<file path="src/rtl/regfile_wb_arbiter.sv">
// Register-file writeback arbiter: ALU vs load port, with ALU starvation guard.
// One accepted request per cycle; writes to x0 are accepted but dropped.
module regfile_wb_arbiter #(
    parameter int unsigned STARVE_LIM = 3
) (
    input  logic        CLK,
    input  logic        RESET_N,
    input  logic        ALU_VALID,
    input  logic [4:0]  ALU_ADDR,
    input  logic [31:0] ALU_DATA,
    output logic        ALU_READY,
    input  logic        MEM_VALID,
    input  logic [4:0]  MEM_ADDR,
    input  logic [31:0] MEM_DATA,
    output logic        MEM_READY,
    output logic        WRITE,
    output logic [4:0]  INADDRESS,
    output logic [31:0] WDATA,
    output logic        INSTHIT,
    output logic [15:0] WR_COUNT
);

    typedef enum logic {
        PRI_MEM,
        PRI_ALU
    } pri_t;

    localparam logic [2:0] LIM_M1 = 3'(STARVE_LIM - 1);

    pri_t        state;
    logic [2:0]  starve;
    logic        alu_go;
    logic        mem_go;
    logic        xfer;
    logic [4:0]  g_addr;
    logic [31:0] g_data;
    logic        wr_en;

    always_comb begin
        alu_go = 1'b0;
        mem_go = 1'b0;
        if (RESET_N) begin
            if (state == PRI_ALU) begin
                alu_go = ALU_VALID;
                mem_go = MEM_VALID & ~ALU_VALID;
            end else begin
                mem_go = MEM_VALID;
                alu_go = ALU_VALID & ~MEM_VALID;
            end
        end
    end

    assign ALU_READY = alu_go;
    assign MEM_READY = mem_go;
    assign xfer      = alu_go | mem_go;
    assign g_addr    = alu_go ? ALU_ADDR : MEM_ADDR;
    assign g_data    = alu_go ? ALU_DATA : MEM_DATA;
    assign wr_en     = xfer & (g_addr != 5'd0);

    always_ff @(posedge CLK or negedge RESET_N) begin
        if (!RESET_N) begin
            state  <= PRI_MEM;
            starve <= 3'd0;
        end else begin
            case (state)
                PRI_MEM: begin
                    if (ALU_VALID && !alu_go) begin
                        if (starve == LIM_M1) begin
                            state  <= PRI_ALU;
                            starve <= 3'd0;
                        end else begin
                            starve <= starve + 3'd1;
                        end
                    end else begin
                        starve <= 3'd0;
                    end
                end
                default: begin
                    // One ALU grant (or an idle ALU) hands priority back.
                    state  <= PRI_MEM;
                    starve <= 3'd0;
                end
            endcase
        end
    end

    always_ff @(posedge CLK or negedge RESET_N) begin
        if (!RESET_N) begin
            WRITE     <= 1'b0;
            INSTHIT   <= 1'b0;
            INADDRESS <= 5'd0;
            WDATA     <= 32'd0;
            WR_COUNT  <= 16'd0;
        end else begin
            WRITE   <= wr_en;
            INSTHIT <= wr_en;
            if (wr_en) begin
                INADDRESS <= g_addr;
                WDATA     <= g_data;
                if (WR_COUNT != 16'hFFFF)
                    WR_COUNT <= WR_COUNT + 16'd1;
            end
        end
    end

endmodule

</file>
<file path="config.mk">
export PLATFORM = ihp-sg13g2
export DESIGN_NAME = regfile_wb_arbiter
export DESIGN_NICKNAME = d
export VERILOG_FILES = /design/src/rtl/regfile_wb_arbiter.sv
export SDC_FILE = /design/constraint.sdc
export NUM_CORES = 1
export LEC_CHECK = 0
export BUFFER_PORTS_ARGS = -buffer_cell sg13g2_buf_4
export CAP_MARGIN = 0
export CORE_MARGIN = 24
export CORE_UTILIZATION = 44
export DETAILED_ROUTE_END_ITERATION = 8
export PLACE_DENSITY = 0.86
export SETUP_SLACK_MARGIN = 0.05
export SLEW_MARGIN = 15
export SYNTH_ARGS = -nofsm -noshare
export SYNTH_HDL_FRONTEND = slang
export SYNTH_SLANG_ARGS = --single-unit
</file>
<file path="constraint.sdc">
create_clock -name CLK -period 1.4 [get_ports CLK]
set_input_delay 0.07 -clock CLK [delete_from_list [all_inputs] [get_ports CLK]]
set_output_delay 0.07 -clock CLK [all_outputs]
set_load 0.02 [all_outputs]
</file>
<file path="ihp-sg13g2_excerpts/config.mk">
# From ihp-sg13g2/config.mk (excerpt)
# The design's config.mk overrides what is set with ?=.
export DONT_USE_CELLS += \
sg13g2_lgcp_1 \
sg13g2_sighold \
sg13g2_slgcp_1 \
sg13g2_dfrbp_2
export IO_PLACER_V ?= Metal2
export IO_PLACER_H ?= Metal3
export CORE_MARGIN ?= 17.5
export PLACE_DENSITY ?= 0.65
export MIN_ROUTING_LAYER    ?= Metal2
export MAX_ROUTING_LAYER    ?= Metal5
</file>
<file path="ihp-sg13g2_excerpts/tech.lef">
# From ihp-sg13g2/lef/sg13g2_tech.lef (excerpt)
LAYER Metal2
  TYPE ROUTING ;
  DIRECTION VERTICAL ;
  PITCH 0.48 ;
  WIDTH 0.20 ;
END Metal2
LAYER Metal3
  TYPE ROUTING ;
  DIRECTION HORIZONTAL ;
  PITCH 0.42 ;
  WIDTH 0.20 ;
END Metal3
LAYER Metal4
  TYPE ROUTING ;
  DIRECTION VERTICAL ;
  PITCH 0.48 ;
  WIDTH 0.20 ;
END Metal4
LAYER Metal5
  TYPE ROUTING ;
  DIRECTION HORIZONTAL ;
  PITCH 0.42 ;
  WIDTH 0.20 ;
END Metal5
# From ihp-sg13g2/lef/sg13g2_stdcell.lef (excerpt)
SITE CoreSite
  CLASS CORE ;
  SIZE 0.48 BY 3.78 ;
END CoreSite
</file>
<file path="ihp-sg13g2_excerpts/setRC.tcl">
# From ihp-sg13g2/setRC.tcl (excerpt)
# kohm/um and pF/um, for estimates until the routed wires are extracted.
set_layer_rc -layer Metal2 -resistance 2.53519E-03 -capacitance 1.69121E-04
set_layer_rc -layer Metal3 -resistance 1.54329E-03 -capacitance 1.82832E-04
set_layer_rc -layer Metal4 -resistance 6.31424E-04 -capacitance 1.66454E-04
set_layer_rc -layer Metal5 -resistance 6.84051E-04 -capacitance 8.57431E-05
set_wire_rc -signal -resistance 2.07259E-03 -capacitance 1.73072E-04
set_wire_rc -clock -resistance 2.48603E-03 -capacitance 1.44812E-04
</file>
<file path="ihp-sg13g2_excerpts/cells.lib">
/* An excerpt, not the whole library; the values are those that the flow read. It holds, for a
   selection of cell families, the type with the most instances after synthesis (run 1). It also
   covers part of the worst setup path after synthesis (run 1). Delay tables are given for some arcs
   of that path, cut to the rows and columns near its slews and loads. Where several tables fit an
   arc's edges, the slowest sets its delay; tables that set no delay on this path are left out.
   Everything else is left out. */
/* ihp-sg13g2/lib/sg13g2_stdcell_typ_1p20V_25C.lib */
library (sg13g2_stdcell_typ_1p20V_25C) {
  delay_model : table_lookup;
  capacitive_load_unit (1,pf);
  leakage_power_unit : "1pW";
  time_unit : "1ns";
  voltage_unit : "1V";
  nom_temperature : 25;
  nom_voltage : 1.2;
  operating_conditions (sg13g2_stdcell_typ_1p20V_25C) {
    process : 1;
    temperature : 25;
    voltage : 1.2;
  }
  lu_table_template (TIMING_DELAY_7x7ds1) {
    variable_1 : input_net_transition;
    variable_2 : total_output_net_capacitance;
  }
  cell (sg13g2_buf_1) {
    area : 7.2576;
    pin (X) {
      direction : "output";
      function : "A";
      max_capacitance : 0.3;
      timing () {
        related_pin : "A";
        timing_sense : positive_unate;
        timing_type : combinational;
        cell_fall (TIMING_DELAY_7x7ds1) {
          index_1 ("0.0186, 0.0966");
          index_2 ("0.0234, 0.039");
          values ( \
            "0.107891, 0.142774", \
            "0.142136, 0.177085" \
          );
        }
      }
    }
    pin (A) {
      direction : "input";
      capacitance : 0.00226339;
      rise_capacitance : 0.00229273;
      fall_capacitance : 0.00223405;
    }
  }
  cell (sg13g2_dfrbpq_1) {
    area : 48.9888;
    cell_leakage_power : 510.516;
    pin (Q) {
      direction : "output";
      function : "IQ";
      max_capacitance : 0.3;
      timing () {
        related_pin : "CLK";
        timing_sense : non_unate;
        timing_type : rising_edge;
        cell_rise (TIMING_DELAY_7x7ds1) {
          index_1 ("0.0186, 0.0966");
          index_2 ("0.0234, 0.039");
          values ( \
            "0.221556, 0.264872", \
            "0.259702, 0.303134" \
          );
        }
      }
    }
    pin (CLK) {
      direction : "input";
      capacitance : 0.00276968;
      rise_capacitance : 0.00296935;
      fall_capacitance : 0.00253673;
    }
    pin (D) {
      direction : "input";
      capacitance : 0.00141962;
      rise_capacitance : 0.00140953;
      fall_capacitance : 0.00142972;
    }
    pin (RESET_B) {
      direction : "input";
      capacitance : 0.00508666;
      rise_capacitance : 0.00509659;
      fall_capacitance : 0.00507838;
    }
    ff (IQ,IQN) {
      clear : "RESET_B'";
      clocked_on : "CLK";
      next_state : "D";
    }
  }
  cell (sg13g2_inv_1) {
    area : 5.4432;
    cell_leakage_power : 63.0032;
    pin (Y) {
      direction : "output";
      function : "!(A)";
      max_capacitance : 0.3;
    }
    pin (A) {
      direction : "input";
      capacitance : 0.00286745;
      rise_capacitance : 0.0029192;
      fall_capacitance : 0.00281571;
    }
  }
  cell (sg13g2_mux2_1) {
    area : 18.144;
    cell_leakage_power : 246.339;
    pin (X) {
      direction : "output";
      function : "(!S*A0)+(S*A1)";
      max_capacitance : 0.3;
      timing () {
        related_pin : "S";
        timing_sense : negative_unate;
        timing_type : combinational;
        when : "(A0 * !A1)";
        cell_fall (TIMING_DELAY_7x7ds1) {
          index_1 ("0.0966, 0.174");
          index_2 ("0.001, 0.0234");
          values ( \
            "0.171992, 0.237997", \
            "0.193266, 0.259153" \
          );
        }
      }
    }
    pin (A0) {
      direction : "input";
      capacitance : 0.00278055;
      rise_capacitance : 0.00282301;
      fall_capacitance : 0.00273808;
    }
    pin (A1) {
      direction : "input";
      capacitance : 0.00288461;
      rise_capacitance : 0.0029269;
      fall_capacitance : 0.00284232;
    }
    pin (S) {
      direction : "input";
      capacitance : 0.00505031;
      rise_capacitance : 0.00509659;
      fall_capacitance : 0.00500403;
    }
  }
  cell (sg13g2_nand2_1) {
    area : 7.2576;
    cell_leakage_power : 81.2456;
    pin (Y) {
      direction : "output";
      function : "!(A*B)";
      max_capacitance : 0.3;
    }
    pin (A) {
      direction : "input";
      capacitance : 0.00288593;
      rise_capacitance : 0.00292764;
      fall_capacitance : 0.00284422;
    }
    pin (B) {
      direction : "input";
      capacitance : 0.00297812;
      rise_capacitance : 0.00309603;
      fall_capacitance : 0.0028602;
    }
  }
  cell (sg13g2_nand4_1) {
    area : 10.8864;
    pin (Y) {
      direction : "output";
      function : "!(A*B*C*D)";
      max_capacitance : 0.3;
      timing () {
        related_pin : "B";
        timing_sense : negative_unate;
        timing_type : combinational;
        cell_fall (TIMING_DELAY_7x7ds1) {
          index_1 ("0.0966, 0.174");
          index_2 ("0.001, 0.0234");
          values ( \
            "0.0971045, 0.281225", \
            "0.115536, 0.311595" \
          );
        }
      }
    }
    pin (A) {
      direction : "input";
      capacitance : 0.00287103;
      rise_capacitance : 0.00290247;
      fall_capacitance : 0.00283958;
    }
    pin (B) {
      direction : "input";
      capacitance : 0.00301034;
      rise_capacitance : 0.00310698;
      fall_capacitance : 0.00291369;
    }
    pin (C) {
      direction : "input";
      capacitance : 0.00302907;
      rise_capacitance : 0.00313842;
      fall_capacitance : 0.00291972;
    }
    pin (D) {
      direction : "input";
      capacitance : 0.00299934;
      rise_capacitance : 0.00312127;
      fall_capacitance : 0.00287742;
    }
  }
  cell (sg13g2_nor4_1) {
    area : 10.8864;
    pin (Y) {
      direction : "output";
      function : "!(A+B+C+D)";
      max_capacitance : 0.3;
      timing () {
        related_pin : "D";
        timing_sense : negative_unate;
        timing_type : combinational;
        cell_rise (TIMING_DELAY_7x7ds1) {
          index_1 ("0.0186, 0.0966");
          index_2 ("0.001, 0.0234, 0.039");
          values ( \
            "0.0712824, 0.340684, 0.524092", \
            "0.0957404, 0.36616, 0.550425" \
          );
        }
      }
    }
    pin (A) {
      direction : "input";
      capacitance : 0.00298675;
      rise_capacitance : 0.0029524;
      fall_capacitance : 0.00302109;
    }
    pin (B) {
      direction : "input";
      capacitance : 0.003003;
      rise_capacitance : 0.00299387;
      fall_capacitance : 0.00301212;
    }
    pin (C) {
      direction : "input";
      capacitance : 0.00297233;
      rise_capacitance : 0.00298617;
      fall_capacitance : 0.00295848;
    }
    pin (D) {
      direction : "input";
      capacitance : 0.00283259;
      rise_capacitance : 0.00292446;
      fall_capacitance : 0.00274073;
    }
  }
  cell (sg13g2_or4_1) {
    area : 14.5152;
    pin (X) {
      direction : "output";
      function : "(A+B+C+D)";
      max_capacitance : 0.3;
      timing () {
        related_pin : "B";
        timing_sense : positive_unate;
        timing_type : combinational;
        cell_fall (TIMING_DELAY_7x7ds1) {
          index_1 ("0.0186, 0.0966, 0.174, 0.3294");
          index_2 ("0.001, 0.0234");
          values ( \
            "0.181325, 0.268258", \
            "0.207851, 0.294941", \
            "0.227657, 0.315357", \
            "0.258387, 0.349032" \
          );
        }
      }
    }
    pin (A) {
      direction : "input";
      capacitance : 0.00258785;
      rise_capacitance : 0.00260102;
      fall_capacitance : 0.00257468;
    }
    pin (B) {
      direction : "input";
      capacitance : 0.00249715;
      rise_capacitance : 0.00253225;
      fall_capacitance : 0.00246206;
    }
    pin (C) {
      direction : "input";
      capacitance : 0.00246439;
      rise_capacitance : 0.00251537;
      fall_capacitance : 0.00241342;
    }
    pin (D) {
      direction : "input";
      capacitance : 0.00238229;
      rise_capacitance : 0.00248657;
      fall_capacitance : 0.00227801;
    }
  }
  cell (sg13g2_xor2_1) {
    area : 14.5152;
    cell_leakage_power : 184.817;
    pin (X) {
      direction : "output";
      function : "(A^B)";
      max_capacitance : 0.3;
    }
    pin (A) {
      direction : "input";
      capacitance : 0.00574527;
      rise_capacitance : 0.00581365;
      fall_capacitance : 0.00567688;
    }
    pin (B) {
      direction : "input";
      capacitance : 0.00513561;
      rise_capacitance : 0.00521677;
      fall_capacitance : 0.00505445;
    }
  }
}
</file>
# == Cells and area after synthesis (run 1), for the excerpt's cell types ==
# synth_cell_usage
cell_type,count,total_area_um2
mux2_1,73,1324.5
dfrbpq_1,58,2841.4
nand2_1,12,87.1
xor2_1,9,130.6
inv_1,9,49.0
nor4_1,5,54.4
buf_1,4,29.0
nand4_1,2,21.8
or4_1,1,14.5
types not in the excerpt (20),57,625.9
all cells,230,5178.2

# == Worst setup path after synthesis (run 1), arc by arc ==
# Ideal clock, no wire load.
# synth_launch
path_type,flip-flop to flip-flop
launch_clock_arrival_ns,0.0000
# synth_arcs
cell_type,arc,edges,in_slew_ns,fanout,load_pF,arc_delay_ns
dfrbpq_1,CLK->Q,rise->rise,0.0000,6,0.0377,0.2521
nand4_1,B->Y,rise->fall,0.1603,2,0.0055,0.1515
or4_1,B->X,fall->fall,0.1192,1,0.0022,0.2184
buf_1,A->X,fall->fall,0.0401,6,0.0259,0.1229
nor4_1,D->Y,fall->rise,0.0873,1,0.0051,0.1423
mux2_1,S->X,rise->fall,0.1530,1,0.0014,0.1888
# synth_path_end
arrival_time_ns,1.0759
t_required_ns,1.2778
path_slack_ns,0.2019

==> results of run 1 <==
==> critical path, stage by stage, from the launching register on <==
cell      delay (ns)
dfrbpq_1        0.19
nand2b_1        0.09
and3_1          0.16
buf_8           0.09
buf_2           0.09
buf_8           0.09
buf_1           0.07
buf_4           0.10
==> power groups by stage <==
stage,Sequential (mW),Combinational (mW),Clock (mW)
5_1_grt,2.87,1.26,1.45
4_1_cts,2.84,1.20,1.37
3_5_place_dp,2.85,1.19,0
2_1_floorplan,3.00,0.352,0
6_report,2.83,1.18,1.36
3_3_place_gp,2.85,1.17,0
==> synth_stat cells <==
library cell / instances
nor3_2: 2
dfrbpq_1: 58
mux2_1: 73
nand4_1: 2
nand2b_1: 6
buf_4: 4
nor3_1: 7
buf_8: 1
nor2b_1: 1
inv_1: 9
and4_1: 2
xor2_1: 9
buf_2: 4
and3_1: 2
xnor2_1: 3
nand3_1: 6
nor4_2: 1
nand2_1: 12
a21oi_1: 3
or3_1: 2
nor2_1: 6
and2_1: 1
nand3b_1: 1
or4_1: 1
a22oi_1: 3
buf_1: 4
nor2_2: 1
nor4_1: 5
a21o_1: 1
==> worst paths after layout <==
| kind | endpoint |
|---|---|
| setup / recovery | ALU_READY |
| hold / removal | WDATA[5]$_DFFE_PN0P_ |
| setup reg to reg | WR_COUNT[12]$_DFFE_PN0P_ |
| hold reg to reg | WR_COUNT[12]$_DFFE_PN0P_ |
| max in group asynchronous | WDATA[10]$_DFFE_PN0P_ |
| min in group asynchronous | WR_COUNT[1]$_DFFE_PN0P_ |
==> area by class of cell <==
cell class	count	area [um2]	share of cell area, %
multi-input cells	150	2140	27.9
repair buffers	163	2210	28.8
inverters	9	49.0	0.639
clock inverters	6	32.7	0.426
clock buffers	17	392	5.11
flip-flops and latches	58	2840	37.1
==> per-stage QoR <==
stage               cell area (um2)  utilization (%)  total power [mW]  instances
finish                         7670             66.8              5.37        403
global route                   7670             66.8              5.58        403
CTS                            7650             66.6              5.40        403
detailed placement             7210             62.8              4.05        380
global placement               7200             62.7              4.01        379
floorplan                      5180                -              3.36        230
==> cells by family (layout without fill, tap and decap cells) <==
group,after synthesis,in the layout,share of synthesized area (%)
xor gates and xnor gates,12,12,3.36
buffers and inverters,22,195,3.78
and+or+nand+nor,58,58,11.0
DFF,58,58,54.9
AOI/OAI and AO/OA,7,7,1.40
muxes,73,73,25.6
==> state kept, by name, indices dropped and copies added, names as in the netlist <==
signal	flops
starve	3
state	1
WDATA	32
WR_COUNT	16
INSTHIT	1
INADDRESS	5
==> placed cells by master (no fill, tap or decap), drive strengths merged <==
cell    instances
nor2b           1
a21o            1
nand4           2
nor3            9
nand3b          1
nand2b          6
a21oi           3
nor2            7
and2            1
inv            15
or4             1
nor4            6
xor2            9
and4            2
xnor2           3
a22oi           3
dfrbpq         58
nand3           6
buf           180
and3            2
or3             2
mux2           73
nand2          12
==> layer usage <==
metal	GRT usage (%)	vias up	wire, um
Metal4	0	0	71
Metal5	0	-	0
Metal3	10.0	14	5110
Metal2	19.5	996	7450
Metal1	-	1201	-
==> timing repair <==
action,CTS,global route
pin swaps,0,1
setup buffers,0,0
endpoints found under the hold margin,0,0
gates resized for setup,3,3
setup endpoints to repair,1,2
==> results.json, run 1 <==
{
  "htree_num_levels": 4,
  "setup_viol": 0,
  "required_ns": 1.33,
  "cts.sinks": 58,
  "max-cap-violations": 0,
  "min_from": "ALU_DATA[5]",
  "r2r_start": "state$_DFF_PN0_",
  "vias_per_cell": 5.49,
  "cp-end-kind": "output pin",
  "hold_ws_ns": 0.0342,
  "p_comb_share_pct": 21.9,
  "hold_path_depth": 3,
  "worst_slew_pin_slew_ns": 0.236,
  "n_fill_cell": 538,
  "synth_top_area_share_pct": 54.9,
  "syn-num-nets": 308,
  "switching_share_pct": 21.8,
  "grt_pass1_wl_um": 18400,
  "dr_total_vias": 2211,
  "p_leak_nw": 310,
  "grt_usage_pct": 7.09,
  "finalHoldViolations": 0,
  "nets": 477,
  "period_needed_ns": 1.27,
  "grt_pass1_vias": 2430,
  "clock_latency_ns": 0.33,
  "startpoint": "state$_DFF_PN0_",
  "start_kind": "flip-flop",
  "cts_hold_buf": 0,
  "worst-r2r-cell-count": 7,
  "dp_slack_ns": 0.0995,
  "reg2reg_slack_ns": 0.15,
  "path_clk_slew_ns": 0.03,
  "status": "finished with violations",
  "powerDensity_nw_per_um2": 700,
  "fin_tns_setup_ns": 0,
  "grt_max_degree": 17,
  "antenna_found_initial": 0,
  "hpwl_um": 10700,
  "synth_seq_cells": 58,
  "ys_warn_count": 1,
  "cp_max_fo": 8,
  "relSlewSlack_pct": 90.6,
  "violations": "fanout limit",
  "seq_area_frac_synth_pct": 54.9,
  "synth_area_per_cell_um2": 22.5,
  "fp.coreArea_um2": 11500,
  "slew_violations": 0,
  "finalWeightedCongestion": 0.570,
  "p_sw_mw": 1.17,
  "drive_above_1_share_pct": 40.2,
  "clkPwrFrac_pct": 25.3,
  "numPortBuffers": 134,
  "rsz0062_at_grt": "true",
  "period_share_pct": 90.6,
  "grt_overflow_total": 0,
  "drtIter0Drc": 99,
  "antenna_cells": 0,
  "worst_slack_ns": 0.132,
  "synthTopCellsByArea": "dfrbpq_1, mux2_1, xor2_1",
  "fin_skew_ns": 0.00322,
  "crit_type": "reg -> out",
  "syn_area_um2": 5180,
  "timing.fmax_mhz": 789,
  "rows": 28,
  "start_util_pct": 45.1,
  "die-area_um2": 24500,
  "synthToLayoutAreaGrowth_pct": 48.1,
  "seq_power_share_pct": 52.8,
  "die_y_um": 156,
  "clockBufferDepth": 2,
  "ctsRootBufferMaster": "buf_4",
  "io_pins": 135,
  "drt-wirelength-per-cell_um": 31.3,
  "dr.pass1.iters": 4,
  "drv_fanout": 1,
  "postSynthCellCount": 230,
  "drc_errors": 0,
  "numCtsBuffers": 17,
  "p_int_mw": 4.20,
  "n_tap_cell": 0,
  "cp.arrival_ns": 1.20,
  "hold_class": "in -> reg",
  "drtAntennaViolNets": 0,
  "yosysTopAreaCell": "dfrbpq_1",
  "yosysUniqueCellTypes": 29,
  "cts_tree": "built",
  "totalWireLength_um": 12600,
  "die_x_um": 156,
  "peakVddDrop_mv": 16.3
}
Note: power is estimated with default switching activity, not from simulation.
==> inputs of run 2 (changes only) <==
--- a/config.mk
+++ b/config.mk
@@ -8,9 +8,9 @@
 export BUFFER_PORTS_ARGS = -buffer_cell sg13g2_buf_4
 export CAP_MARGIN = 0
 export CORE_MARGIN = 24
-export CORE_UTILIZATION = 44
+export CORE_UTILIZATION = 49
 export DETAILED_ROUTE_END_ITERATION = 8
-export PLACE_DENSITY = 0.86
+export PLACE_DENSITY = 0.94
 export SETUP_SLACK_MARGIN = 0.05
 export SLEW_MARGIN = 15
 export SYNTH_ARGS = -nofsm -noshare
==> run 2 against run 1 <==
Compared with the run above:
- the flow still finishes with violations (fanout limit)
- routed wire length is 1.9% higher
- sequential power hardly changed
- worst hold slack better by 0.0014 ns
- power is 0.31% higher
- combinational power hardly changed
- first-iteration DRC count is 89% higher
- critical path depth is 1 lower
- cell area is 0.38% higher
- sequential share of layout area is 0.14 points lower
==> results.json, run 2 (synthesis gave the netlist of run 1 again) <==
{
  "status": "finished with violations",
  "violations": "fanout limit",
  "path_cells": "nand2b_1, and3_1, buf_2, buf_1, mux2_1, mux2_1",
  "die_y_um": 151,
  "drt-wirelength-per-cell_um": 31.8,
  "critPathCapture": "WDATA[24]$_DFFE_PN0P_",
  "rsz0062_at_grt": "false",
  "drive_above_1_share_pct": 40.5,
  "reg_top3": "WDATA: 32 flops, WR_COUNT: 16 flops, INADDRESS: 5 flops",
  "cp-end-kind": "flip-flop",
  "postCtsSetupBuffers": 0,
  "worst_slew_pin_slew_ns": 0.232,
  "n_fill_cell": 393,
  "hold_class": "in -> reg",
  "htree_num_levels": 4,
  "worst_slack_ns": 0.149,
  "hpwl_um": 10600,
  "r2r_start": "state$_DFF_PN0_",
  "layout_common_cells": "buf_4, mux2_1, dfrbpq_1",
  "crit_type": "reg -> reg",
  "start_util_pct": 51.3,
  "p_leak_nw": 229,
  "start_kind": "flip-flop",
  "drtIter0Drc": 187,
  "reg2reg_to": "WDATA[24]$_DFFE_PN0P_",
  "cts.sinks": 58,
  "totalWireLength_um": 12900,
  "numCtsBuffers": 17,
  "clock_latency_ns": 0.33,
  "dr.pass1.iters": 4,
  "die-area_um2": 22700,
  "vias_per_cell": 5.61,
  "path_clk_slew_ns": 0.03,
  "fin_skew_ns": 0.00470,
  "peakVddDrop_mv": 6.26,
  "drtAntennaViolNets": 0,
  "timing.fmax_mhz": 799,
  "slowest_delay_ns": 0.24,
  "place_inst": 382,
  "grt_overflow_total": 0,
  "dr_total_vias": 2271,
  "dp_slack_ns": 0.162,
  "period_share_pct": 89.4,
  "drc_errors": 0,
  "fp.coreArea_um2": 10100,
  "die_x_um": 151,
  "period_needed_ns": 1.25,
  "antenna_found_initial": 0,
  "cts_tree": "built",
  "slowest_stage": "buf_1",
  "fin_cells": 405,
  "required_ns": 1.61,
  "startpoint": "state$_DFF_PN0_",
  "cts_hold_buf": 0,
  "antenna_cells": 0,
  "grt_usage_pct": 7.93,
  "rows": 26,
  "fin_tns_setup_ns": 0,
  "grt_max_degree": 17,
  "setup_viol": 0,
  "reg2reg_slack_ns": 0.15,
  "clockBufferDepth": 2,
  "cp_max_fo": 8,
  "largest_reg_flops": 32,
  "finalWeightedCongestion": 0.571,
  "grt_pass1_vias": 2450,
  "io_pins": 135,
  "grt_pass1_wl_um": 18600,
  "slew_violations": 0,
  "numPortBuffers": 134,
  "finalHoldViolations": 0,
  "crit_top_cell": "mux2_1",
  "power.total_mw": 5.39,
  "powerDensity_nw_per_um2": 700,
  "drv_fanout": 1,
  "synthToLayoutAreaGrowth_pct": 48.6,
  "worst-r2r-cell-count": 6,
  "top_register": "WDATA",
  "max-cap-violations": 0,
  "cp.arrival_ns": 1.46,
  "relSlewSlack_pct": 90.7,
  "nets": 479,
  "ctsRootBufferMaster": "buf_4",
  "n_tap_cell": 0,
  "final_common_cell": "buf_4"
}
-- run 2: cell types whose count changed in the layout (fill, tap and decap cells not counted), sizes merged --
| cell | previous run | this run |
|---|---|---|
| buf | 180 | 182 |
-- run 2: how the worst min path moves through the flow --
stage	startpoint	endpoint	depth (start not counted)
final	ALU_DATA[13]	WDATA[13]$_DFFE_PN0P_	3
after global routing	ALU_DATA[27]	WDATA[27]$_DFFE_PN0P_	3
after CTS	ALU_DATA[13]	WDATA[13]$_DFFE_PN0P_	3
after detailed placement	WR_COUNT[12]$_DFFE_PN0P_	WR_COUNT[12]$_DFFE_PN0P_	1
after global placement	starve[0]$_DFF_PN0_	starve[0]$_DFF_PN0_	1
after floorplan	RESET_N	INADDRESS[0]$_DFFE_PN0P_	0
-- run 2: critical path, delay by kind of cell, from the launching register on --
kind	cells	cell delay [ns]
muxes	2	0.33
buffers and inverters	2	0.38
and+or+nand+nor	2	0.23
DFF	1	0.20
-- run 2: timing repair --
item / in CTS / in global routing
gates resized for setup: 0 / 2
endpoints found under the setup margin: 0 / 2
endpoints found under the hold margin: 0 / 0
-- run 2: final cells by class --
type | instances | area (um2) | area share, %
clock inverter | 6 | 32.7 | 0.424
multi-input combinational | 150 | 2150 | 27.9
sequential | 58 | 2840 | 36.9
clock buffer | 17 | 392 | 5.09
timing repair buffer | 165 | 2230 | 29.0
inverter | 9 | 49.0 | 0.636
-- run 2: per-layer routing --
layer	routed length [um]	GRT usage (%)	vias to the layer above
Metal1	-	-	1208
Metal2	7250	20.8	1021
Metal3	5420	11.8	40
Metal4	196	0.185	2
Metal5	5	0	-
-- run 2: per-stage QoR --
stage | util, % | hold WS [ns] | cell area, um2
floorplan | - | 0.167 | 5180
global placement | 71.9 | 0.289 | 7260
detailed placement | 71.9 | 0.300 | 7260
CTS | 76.2 | 0.0210 | 7690
global route | 76.2 | 0.0105 | 7700
finish | 76.2 | 0.0356 | 7700
-- run 2: power by group --
group / internal (mW) / switching [mW] / total, mW
combinational: 0.681 / 0.532 / 1.21
clock: 0.871 / 0.481 / 1.35
sequential: 2.66 / 0.162 / 2.82
==> inputs of run 3 (changes only) <==
--- a/config.mk
+++ b/config.mk
@@ -8,9 +8,9 @@
 export BUFFER_PORTS_ARGS = -buffer_cell sg13g2_buf_4
 export CAP_MARGIN = 0
 export CORE_MARGIN = 24
-export CORE_UTILIZATION = 49
+export CORE_UTILIZATION = 44
 export DETAILED_ROUTE_END_ITERATION = 8
-export PLACE_DENSITY = 0.94
+export PLACE_DENSITY = 0.89
 export SETUP_SLACK_MARGIN = 0.05
 export SLEW_MARGIN = 15
 export SYNTH_ARGS = -nofsm -noshare
==> constraint.sdc (replaced) <==
create_clock -name CLK -period 1.1 [get_ports CLK]
set_input_delay 0.055 -clock CLK [delete_from_list [all_inputs] [get_ports CLK]]
set_output_delay 0.055 -clock CLK [all_outputs]
set_load 0.02 [all_outputs]
==> run 3 against run 2 <==
Compared with the run above:
- the run ends with fanout limit, setup timing unresolved
- critical path depth up 3
- final cell count up 13%
- register-to-register slack worse by 0.27 ns
- setup slack worse by 0.27 ns
- clock-buffer cell count up 8
- utilization down 1.9 points
- clock power up 36%
==> results.json, run 3 (synthesis gave the netlist of run 1 again) <==
{
  "synthToLayoutAreaGrowth_pct": 64.9,
  "drc_errors": 0,
  "rsz0062_at_grt": "true",
  "drtIter0Drc": 177,
  "antenna_found_initial": 0,
  "clkPwrFrac_pct": 25.3,
  "p_comb_share_pct": 25.3,
  "relSlewSlack_pct": 90.0,
  "final_common_cell": "buf_4",
  "dr.pass1.iters": 4,
  "cp-end-kind": "flip-flop",
  "path_clk_slew_ns": 0.03,
  "worst_slew_pin_slew_ns": 0.251,
  "crit_type": "reg -> reg",
  "cts.sinks": 58,
  "busiest_layer": "Metal2",
  "timing.fmax_mhz": 816,
  "reg_top3": "WDATA: 32 flops, WR_COUNT: 16 flops, INADDRESS: 5 flops",
  "totalWireLength_um": 14200,
  "finalHoldViolations": 0,
  "top_register": "WDATA",
  "worst-r2r-cell-count": 9,
  "clock_latency_ns": 0.33,
  "grt_pass1_vias": 2750,
  "worst_slack_ns": -0.126,
  "grtUsagemetal2_pct": 20.5,
  "die_y_um": 156,
  "antenna_cells": 0,
  "hold_class": "in -> reg",
  "grt_pass1_wl_um": 20500,
  "start_kind": "flip-flop",
  "ctsRootBufferMaster": "buf_4",
  "grt.metal3_usage_pct": 11.9,
  "fin_tns_setup_ns": -3.71,
  "max-cap-violations": 0,
  "finalWeightedCongestion": 0.554,
  "grt_usage_pct": 7.86,
  "numCtsBuffers": 17,
  "power.total_mw": 7.23,
  "metal4_usage_pct": 0.0376,
  "grt_max_degree": 17,
  "switching_share_pct": 22.4,
  "slew_violations": 0,
  "die-area_um2": 24500,
  "setup_viol": 51,
  "layout_common_cells": "buf_4, mux2_1, buf_1",
  "grt_overflow_total": 0,
  "dp_slack_ns": -0.188,
  "drt-wirelength-per-cell_um": 31.0,
  "seq_power_share_pct": 49.3,
  "htree_num_levels": 4,
  "cp_max_fo": 8,
  "die_x_um": 156,
  "required_ns": 1.30,
  "vias_per_cell": 5.66,
  "p_int_mw": 5.61,
  "numPortBuffers": 134,
  "clockBufferDepth": 2,
  "rows": 28,
  "fin_skew_ns": 0.00419,
  "p_sw_mw": 1.62,
  "n_tap_cell": 0,
  "peakVddDrop_mv": 19.6,
  "status": "finished with violations",
  "drive_above_1_share_pct": 43.0,
  "hold_path_depth": 3,
  "dr_total_vias": 2582,
  "largest_reg_flops": 32,
  "fin_area_um2": 8540,
  "cts_tree": "built",
  "p_leak_nw": 281,
  "hold_ws_ns": 0.0238,
  "period_share_pct": 111,
  "powerDensity_nw_per_um2": 847,
  "io_pins": 135,
  "fp.coreArea_um2": 11500,
  "nets": 522,
  "drtAntennaViolNets": 0,
  "cp.arrival_ns": 1.43,
  "start_util_pct": 45.1,
  "place_area_um2": 7510,
  "drv_fanout": 1,
  "violations": "fanout limit, setup timing",
  "period_needed_ns": 1.23,
  "hpwl_um": 11100
}
==> run 3: cell count changes in the layout (fill, tap and decap cells not counted), moves of 4 or more <==
cell	previous run	this run
buf_8	19	31
dfrbpq_2	0	8
buf_16	0	4
buf_1	23	51
dfrbpq_1	58	50
dlygate4sd3_1	0	6
==> run 3: routing by layer <==
layer / wire length, um / part of all wire, %
Metal3: 6070 / 43
Metal5: 1 / 0.0071
Metal4: 338 / 2.4
Metal2: 7750 / 55
==> run 3: cell type report <==
cell class / instances / area (um2)
Timing Repair Buffer: 208 / 2960
Fill cell: 445 / 2940
Sequential cell: 58 / 2860
Multi-Input combinational cell: 150 / 2200
Clock buffer: 25 / 450
Inverter: 9 / 49.0
Clock inverter: 6 / 32.7
==> run 3: power groups by stage <==
stage                     Clock [mW]  Combinational, mW  Sequential, mW
after floorplan                    0              0.457            3.85
after global placement             0               1.65            3.57
after detailed placement           0               1.69            3.59
after CTS                       1.84               1.80            3.56
after global routing            1.97               1.97            3.60
final                           1.83               1.83            3.57
==> run 3: stage by stage <==
step                      std cells  util (%)
after global placement          399      65.4
after global routing            456      74.4
after CTS                       452      73.4
final                           456      74.4
after floorplan                 230         -
after detailed placement        400      65.4
==> run 3: worst paths after layout <==
check / startpoint / end / slack [ns]
hold / removal: ALU_DATA[4] / WDATA[4]$_DFFE_PN0P_ / 0.02
min in group asynchronous: RESET_N / WR_COUNT[7]$_DFFE_PN0P_ / 0.10
hold reg to reg: WR_COUNT[12]$_DFFE_PN0P_ / WR_COUNT[12]$_DFFE_PN0P_ / 0.32
setup reg to reg: state$_DFF_PN0_ / WR_COUNT[9]$_DFFE_PN0P_ / -0.13
max in group asynchronous: RESET_N / WDATA[10]$_DFFE_PN0P_ / 0.50
setup / recovery: state$_DFF_PN0_ / WR_COUNT[9]$_DFFE_PN0P_ / -0.13
==> run 3: critical path: stages, from the launching register on <==
cell and delay (ns):
dfrbpq_2 0.19, nand2b_1 0.09, and3_1 0.13, a22oi_1 0.13, buf_8 0.12, buf_8 0.08
buf_16 0.07, buf_2 0.07, nor3_2 0.08, xor2_1 0.12
==> run 3: repair_timing <==
action                                  CTS  global route
endpoints found under the hold margin     2             4
pin swaps                                18             9
setup buffers                            23             2
endpoints found under the setup margin   53            55
gates resized for setup                  25             7
hold buffers                              1             5
